===== src/rtl/ifetch_pkg.sv =====
// ifetch_pkg: shared constants, fetch buffer entry type and fetch FSM states
//   NOP_INSTR_DEF  addi x0,x0,0 driven when no fetched word is available
//   RESET_PC_DEF   default first fetch address after reset
package ifetch_pkg;
    localparam logic [31:0] NOP_INSTR_DEF = 32'h0000_0013;
    localparam logic [31:0] RESET_PC_DEF  = 32'h0000_0000;
    typedef struct packed {
        logic [31:0] pc;
        logic [31:0] instr;
    } fetch_entry_t;
    typedef enum logic {ST_RUN, ST_DRAIN} fetch_state_t;
endpackage


===== src/rtl/fetch_buf.sv =====
// fetch_buf: DEPTH-entry synchronous FIFO of fetched {pc, instr} words
//   clk_i, rst_i (async, active-low)
//   clear_i      empty the FIFO; dominates a same-cycle push
//   push_i       write push_data_i at the tail
//   pop_i        drop the head entry (caller guarantees non-empty)
//   head_o       head entry, combinational
//   count_o      occupancy, empty_o occupancy is zero
module fetch_buf
    import ifetch_pkg::*;
#(
    parameter int DEPTH = 2,
    localparam int CW = $clog2(DEPTH + 1),
    localparam int PW = (DEPTH > 1) ? $clog2(DEPTH) : 1
) (
    input  logic          clk_i,
    input  logic          rst_i,
    input  logic          clear_i,
    input  logic          push_i,
    input  fetch_entry_t  push_data_i,
    input  logic          pop_i,
    output fetch_entry_t  head_o,
    output logic [CW-1:0] count_o,
    output logic          empty_o
);
    fetch_entry_t  r_mem [DEPTH];
    logic [PW-1:0] r_rd;
    logic [PW-1:0] r_wr;
    logic [CW-1:0] r_count;

    function automatic logic [PW-1:0] wrap_inc(input logic [PW-1:0] p);
        return (p == PW'(DEPTH - 1)) ? '0 : p + 1'b1;
    endfunction

    always_ff @(posedge clk_i or negedge rst_i) begin
        if (!rst_i) begin
            r_rd    <= '0;
            r_wr    <= '0;
            r_count <= '0;
        end else if (clear_i) begin
            r_rd    <= '0;
            r_wr    <= '0;
            r_count <= '0;
        end else begin
            if (push_i) r_wr <= wrap_inc(r_wr);
            if (pop_i) r_rd <= wrap_inc(r_rd);
            r_count <= r_count + CW'(push_i) - CW'(pop_i);
        end
    end

    always_ff @(posedge clk_i) begin
        if (push_i && !clear_i) r_mem[r_wr] <= push_data_i;
    end

    assign head_o  = r_mem[r_rd];
    assign count_o = r_count;
    assign empty_o = (r_count == '0);
endmodule


===== src/rtl/if_fetch_unit.sv =====
// if_fetch_unit: instruction-fetch front end feeding the IF/ID register
//   clk_i, rst_i (async, active-low)
//   stall_i, redirect_i, redirect_pc_i    hazard hold and branch/jump restart
//   imem_req_o/imem_addr_o/imem_ready_i   request channel (accept = req & ready)
//   imem_rvalid_i/imem_rdata_i            in-order response channel
//   valid_o, pc_o, pcplus4_o, instruction_o  head word presented to IF/ID
//   IFETCH_PERF_EN defined: adds perf_stall_cnt_o, perf_bubble_cnt_o,
//   perf_redirect_cnt_o saturating event counters
module if_fetch_unit
    import ifetch_pkg::*;
#(
    parameter logic [31:0] RESET_PC  = RESET_PC_DEF,
    parameter int          BUF_DEPTH = 2,
    parameter logic [31:0] NOP_INSTR = NOP_INSTR_DEF
) (
    input  logic        clk_i,
    input  logic        rst_i,
    input  logic        stall_i,
    input  logic        redirect_i,
    input  logic [31:0] redirect_pc_i,
    output logic        imem_req_o,
    output logic [31:0] imem_addr_o,
    input  logic        imem_ready_i,
    input  logic        imem_rvalid_i,
    input  logic [31:0] imem_rdata_i,
    output logic        valid_o,
    output logic [31:0] pc_o,
    output logic [31:0] pcplus4_o,
    output logic [31:0] instruction_o
`ifdef IFETCH_PERF_EN
    ,
    output logic [31:0] perf_stall_cnt_o,
    output logic [31:0] perf_bubble_cnt_o,
    output logic [31:0] perf_redirect_cnt_o
`endif
);
    localparam int CW = $clog2(BUF_DEPTH + 1);

    fetch_state_t  r_state;
    fetch_state_t  w_state_nxt;
    logic [31:0]   r_fetch_pc;
    logic [31:0]   r_resp_pc;
    logic [CW-1:0] r_inflight;
    logic [CW-1:0] r_kill;
    logic [CW-1:0] w_inflight_nxt;
    logic [CW-1:0] w_kill_nxt;
    logic [CW-1:0] w_count;
    logic [CW:0]   w_used;
    logic [31:0]   w_redirect_pc;
    logic          w_empty;
    logic          w_accept;
    logic          w_drop;
    logic          w_push;
    logic          w_pop;
    fetch_entry_t  w_head;
    fetch_entry_t  w_push_entry;

    // r_resp_pc is the PC of the next response that will be kept: killed
    // responses never advance it, so it is reloaded with the target on redirect.
    assign w_push_entry  = '{pc: r_resp_pc, instr: imem_rdata_i};
    assign w_redirect_pc = redirect_pc_i & ~32'h3;
    assign imem_addr_o   = r_fetch_pc;

    fetch_buf #(.DEPTH(BUF_DEPTH)) u_buf (
        .clk_i       (clk_i),
        .rst_i       (rst_i),
        .clear_i     (redirect_i),
        .push_i      (w_push),
        .push_data_i (w_push_entry),
        .pop_i       (w_pop),
        .head_o      (w_head),
        .count_o     (w_count),
        .empty_o     (w_empty)
    );

    always_comb begin
        valid_o       = ~w_empty;
        pc_o          = valid_o ? w_head.pc : '0;
        pcplus4_o     = pc_o + 32'd4;
        instruction_o = valid_o ? w_head.instr : NOP_INSTR;
    end

    // Credit counts the slot freed by a same-cycle pop so a full-rate stream
    // needs no bubble; in-flight plus buffered words still never exceed BUF_DEPTH.
    always_comb begin
        w_pop          = valid_o & ~stall_i;
        w_used         = {1'b0, r_inflight} + {1'b0, w_count} - (CW+1)'(w_pop);
        imem_req_o     = rst_i & ~redirect_i & (w_used < (CW+1)'(BUF_DEPTH));
        w_accept       = imem_req_o & imem_ready_i;
        w_drop         = imem_rvalid_i & (r_state == ST_DRAIN);
        w_push         = imem_rvalid_i & ~w_drop;
        w_inflight_nxt = r_inflight + CW'(w_accept) - CW'(imem_rvalid_i);
        w_kill_nxt     = redirect_i ? r_inflight - CW'(imem_rvalid_i) : r_kill - CW'(w_drop);
        w_state_nxt    = (w_kill_nxt != '0) ? ST_DRAIN : ST_RUN;
    end

    always_ff @(posedge clk_i or negedge rst_i) begin
        if (!rst_i) r_state <= ST_RUN;
        else r_state <= w_state_nxt;
    end

    always_ff @(posedge clk_i or negedge rst_i) begin
        if (!rst_i) begin
            r_fetch_pc <= RESET_PC;
            r_resp_pc  <= RESET_PC;
            r_inflight <= '0;
            r_kill     <= '0;
        end else begin
            r_inflight <= w_inflight_nxt;
            r_kill     <= w_kill_nxt;
            if (redirect_i) begin
                r_fetch_pc <= w_redirect_pc;
                r_resp_pc  <= w_redirect_pc;
            end else begin
                if (w_accept) r_fetch_pc <= r_fetch_pc + 32'd4;
                if (w_push) r_resp_pc <= r_resp_pc + 32'd4;
            end
        end
    end

`ifdef IFETCH_PERF_EN
    logic [31:0] r_perf_stall;
    logic [31:0] r_perf_bubble;
    logic [31:0] r_perf_redirect;

    always_ff @(posedge clk_i or negedge rst_i) begin
        if (!rst_i) begin
            r_perf_stall    <= '0;
            r_perf_bubble   <= '0;
            r_perf_redirect <= '0;
        end else begin
            if (stall_i && valid_o && !(&r_perf_stall)) r_perf_stall <= r_perf_stall + 32'd1;
            if (!stall_i && !valid_o && !(&r_perf_bubble)) r_perf_bubble <= r_perf_bubble + 32'd1;
            if (redirect_i && !(&r_perf_redirect)) r_perf_redirect <= r_perf_redirect + 32'd1;
        end
    end

    assign perf_stall_cnt_o    = r_perf_stall;
    assign perf_bubble_cnt_o   = r_perf_bubble;
    assign perf_redirect_cnt_o = r_perf_redirect;
`endif
endmodule


===== config.mk =====
export PLATFORM = ihp-sg13g2
export DESIGN_NAME = if_fetch_unit
export DESIGN_NICKNAME = d
export VERILOG_FILES = /design/src/rtl/ifetch_pkg.sv /design/src/rtl/fetch_buf.sv /design/src/rtl/if_fetch_unit.sv
export SDC_FILE = /design/constraint.sdc
export NUM_CORES = 1
export LEC_CHECK = 0
export BUFFER_PORTS_ARGS = -buffer_cell sg13g2_buf_4
export CORE_MARGIN = 20
export CORE_UTILIZATION = 50
export CTS_CLUSTER_DIAMETER = 120
export DETAILED_ROUTE_END_ITERATION = 12
export HOLD_SLACK_MARGIN = 0.03
export PLACE_DENSITY = 0.74
export SKIP_CTS_REPAIR_TIMING = 1
export SLEW_MARGIN = 20
export SYNTH_ARGS = -nofsm -noshare
export SYNTH_HDL_FRONTEND = slang
export SYNTH_SLANG_ARGS = --single-unit

===== constraint.sdc =====
create_clock -name clk_i -period 2.65 [get_ports clk_i]
set_input_delay 0.53 -clock clk_i [delete_from_list [all_inputs] [get_ports clk_i]]
set_output_delay 0.53 -clock clk_i [all_outputs]
set_load 0.02 [all_outputs]

==> results.yml <==
global_routing:
  grt-ovfl-total: 0
  track_usage: 0.0915
  grt_start_max_net_pins: 17
  antenna_found_initial: 0
  grt_pass1_wl_microns: 58000
  grt_pass1_vias: 8425
route:
  drt_iter0_markers: 341
  dr.pass1.iters: 5
  drt_wl_total_microns: 37600
  drc: 0
  vias_per_cell: 5.68
  final_antenna_net_count: 0
  via_count: 7867
  post_drt_wl_per_cell_microns: 27.1
worst_setup_path:
  cpMostUsedCell: "buf_8"
  path_cells: "buf_8, buf_1, nand2b_1, a221oi_1, nand2_1, nor4_2, buf_8, nand4_1, xnor2_1, buf_4"
  worstPathBufferInverterCount: 4
  critPathLaunchType: "flop"
  slowest_delay_ps: 230
  end_kind: "output pin"
  crit_fanout: 8
  crit_arrival_ps: 1980
  path_delay_family: "simple AND/OR/NAND/NOR gates"
  cp_slowest_cell: "dfrbpq_2"
  worstPathRequired_ps: 2120
  reg2reg_depth: 6
  cp.depth: 10
  crit_type: "reg -> out"
clocking:
  clk_latency_ps: 370
  numCtsBuffers: 49
  cts.clk_slew.worst_paths_ps: 30
  clk_path_buf_depth: 3
  cts_num_sinks: 193
  root_buffer: "buf_8"
  tritoncts: "done"
  cts-htree-levels: 5
timing:
  fanout_violations: 1
  finalMaxSlewViolations: 0
  slew-limit-headroom: 0.841
  whs_ps: 314
  post-route-period-util: 0.947
  post-route-min-period_ps: 2510
  worst_pin_slew_ps: 399
  fin_skew_ps: 6.14
  hold_viol: 0
  fmax_mhz: 399
  setup_viol: 0
worst_hold_path:
  hold_class: "reg -> reg"
  hold_path_depth: 1
floorplanning:
  fp.dieW_microns: 233
  fp-row-count: 50
  fp.coreArea_sq_um: 36300
  taps: 0
  start_util: 0.511
  fp.dieH_microns: 233
  die_area_sq_um: 54100
  io_pins: 200
flow_run:
  drv_cap: 0
yosys:
  yosys.area.top_type: "dfrbpq_1"
  ys_seq_elements: 193
  synth.avg_cell_area_sq_um: 18.5
  yosysSeqAreaShare: 0.510
  syn-cell-area_sq_um: 18500
  yosysMostFrequentCell: "dfrbpq_1"
  yosysWarnings: 1
  synth_top_cell_area_share: 0.510
  netlist_top_cells_count: "dfrbpq_1, mux2_1, nand2_1, buf_1, a21oi_1"
  synth_cell_type_count: 38
  ys_top_cells_by_area: "dfrbpq_1, mux2_1, nand2_1, xnor2_1, a21oi_1"
  syn_inst: 1002
  synth-main-ff-cell: "dfrbpq_1"
pwr:
  combPwrFrac: 0.163
  power.leakage_nw: 964
  internal_power_mw: 8.04
  switching_share: 0.201
  power_mw: 10.1
  ir_worst_vdd_mv: 11.1
  pwr-share-clk: 0.266
  p_per_area_nw_per_um2: 424
  p_switching_mw: 2.02
  power.share.sequential: 0.570
place:
  io_buffers: 191
  place.gp.congestion: 0.549
  dp_hpwl_microns: 29900
  detailed_place.area_sq_um: 22100
  place_inst: 1326
cells_and_area:
  post-route-util: 0.655
  antenna_cells: 0
  layout-drive-gt1-share: 0.194
  fin_nets: 1455
  syn2layout_area_growth_pct: 28.1
  final_area_sq_um: 23800
  layoutNonFillerInstCount: 1384
status:
  status: "complete, but fails checks"
  violations: "fanout limit"
[metal layers]
layer / routed length (microns) / GRT usage
Metal5: 40 / 0
Metal4: 685 / 0.000402
Metal3: 17400 / 0.154
Metal2: 19500 / 0.218
[placed cells by master (no fill, tap or decap), types with 5 or more instances in the layout]
cell	instances
buf_4	194
dfrbpq_1	192
mux2_1	150
nand2_1	124
tiehi	124
buf_1	83
a21oi_1	57
nand2b_1	55
xnor2_1	45
o21ai_1	42
nand3_1	40
buf_8	35
nor2_1	29
xor2_1	29
inv_1	24
nand4_1	23
buf_16	16
and2_1	13
nor3_1	13
nand3b_1	12
nor2b_1	11
and3_1	10
buf_2	8
a221oi_1	7
and4_1	7
a22oi_1	6
tielo	6
or2_1	5
[worst reg2reg max path, stage delays in order, from the launching register on]
cell and delay, ps:
dfrbpq_1 260, and4_1 220, nand3_1 290, nor4_2 330
nand4_1 290, or4_1 220, nand3_1 50
[metrics by stage]
step	setup WS, ps	TNS (ps)
global route	-25.6	-105
global placement	340	0
CTS	-106	-889
detailed placement	305	0
finish	141	0
floorplan	704	0
[cells by family (layout without fill, tap and decap cells)]
group,count (synthesis),count (layout),share of synthesized area
and+or+nand+nor,357,357,0.173
DFF,193,193,0.510
muxes,152,152,0.149
AOI/OAI and AO/OA,117,117,0.0605
buffers and inverters,107,361,0.0491
xor gates and xnor gates,74,74,0.0579
other,2,130,0.000783
[power by group through the flow]
| stage | logic (mW) | clock network, mW | registers, mW |
|---|---|---|---|
| 2_1_floorplan | 1.15 | 0 | 5.62 |
| 3_3_place_gp | 1.59 | 0 | 5.75 |
| 6_report | 1.64 | 2.68 | 5.74 |
| 3_5_place_dp | 1.63 | 0 | 5.78 |
| 5_1_grt | 1.80 | 2.83 | 5.83 |
| 4_1_cts | 1.65 | 2.71 | 5.75 |
[worst paths after layout]
path,from,endpoint,slack [ps]
worst max-delay path,u_buf.r_rd$_DFFE_PN0P_,pcplus4_o[28],140
worst min-delay path,u_buf.r_mem[1][62]$_DFFE_PP_,u_buf.r_mem[1][62]$_DFFE_PP_,310
worst max register to register,imem_addr_o[2]$_DFFE_PN0P_,imem_addr_o[31]$_DFFE_PN0P_,880
worst min register to register,u_buf.r_mem[1][62]$_DFFE_PP_,u_buf.r_mem[1][62]$_DFFE_PP_,310
max in group asynchronous,rst_i,r_resp_pc[30]$_DFFE_PN0P_,1110
min in group asynchronous,rst_i,r_resp_pc[11]$_DFFE_PN0P_,600
[cell type report]
type | count | area [sq um]
multi-input cells | 700 | 8170
repair buffers | 287 | 3540
clock buffers | 49 | 1500
fillers | 1730 | 12500
inverters | 24 | 132
tie cells | 130 | 943
flip-flops and latches | 193 | 9460
clock inverters | 1 | 5.44
[state kept, by name, indices dropped and copies added (netlist names)]
register,flops
r_kill,2
u_buf.r_rd,1
imem_addr_o,30
u_buf.count_o,2
r_state,1
u_buf.r_wr,1
r_inflight,2
r_resp_pc,30
u_buf.r_mem,124
Note: power is estimated with default switching activity, not from simulation.
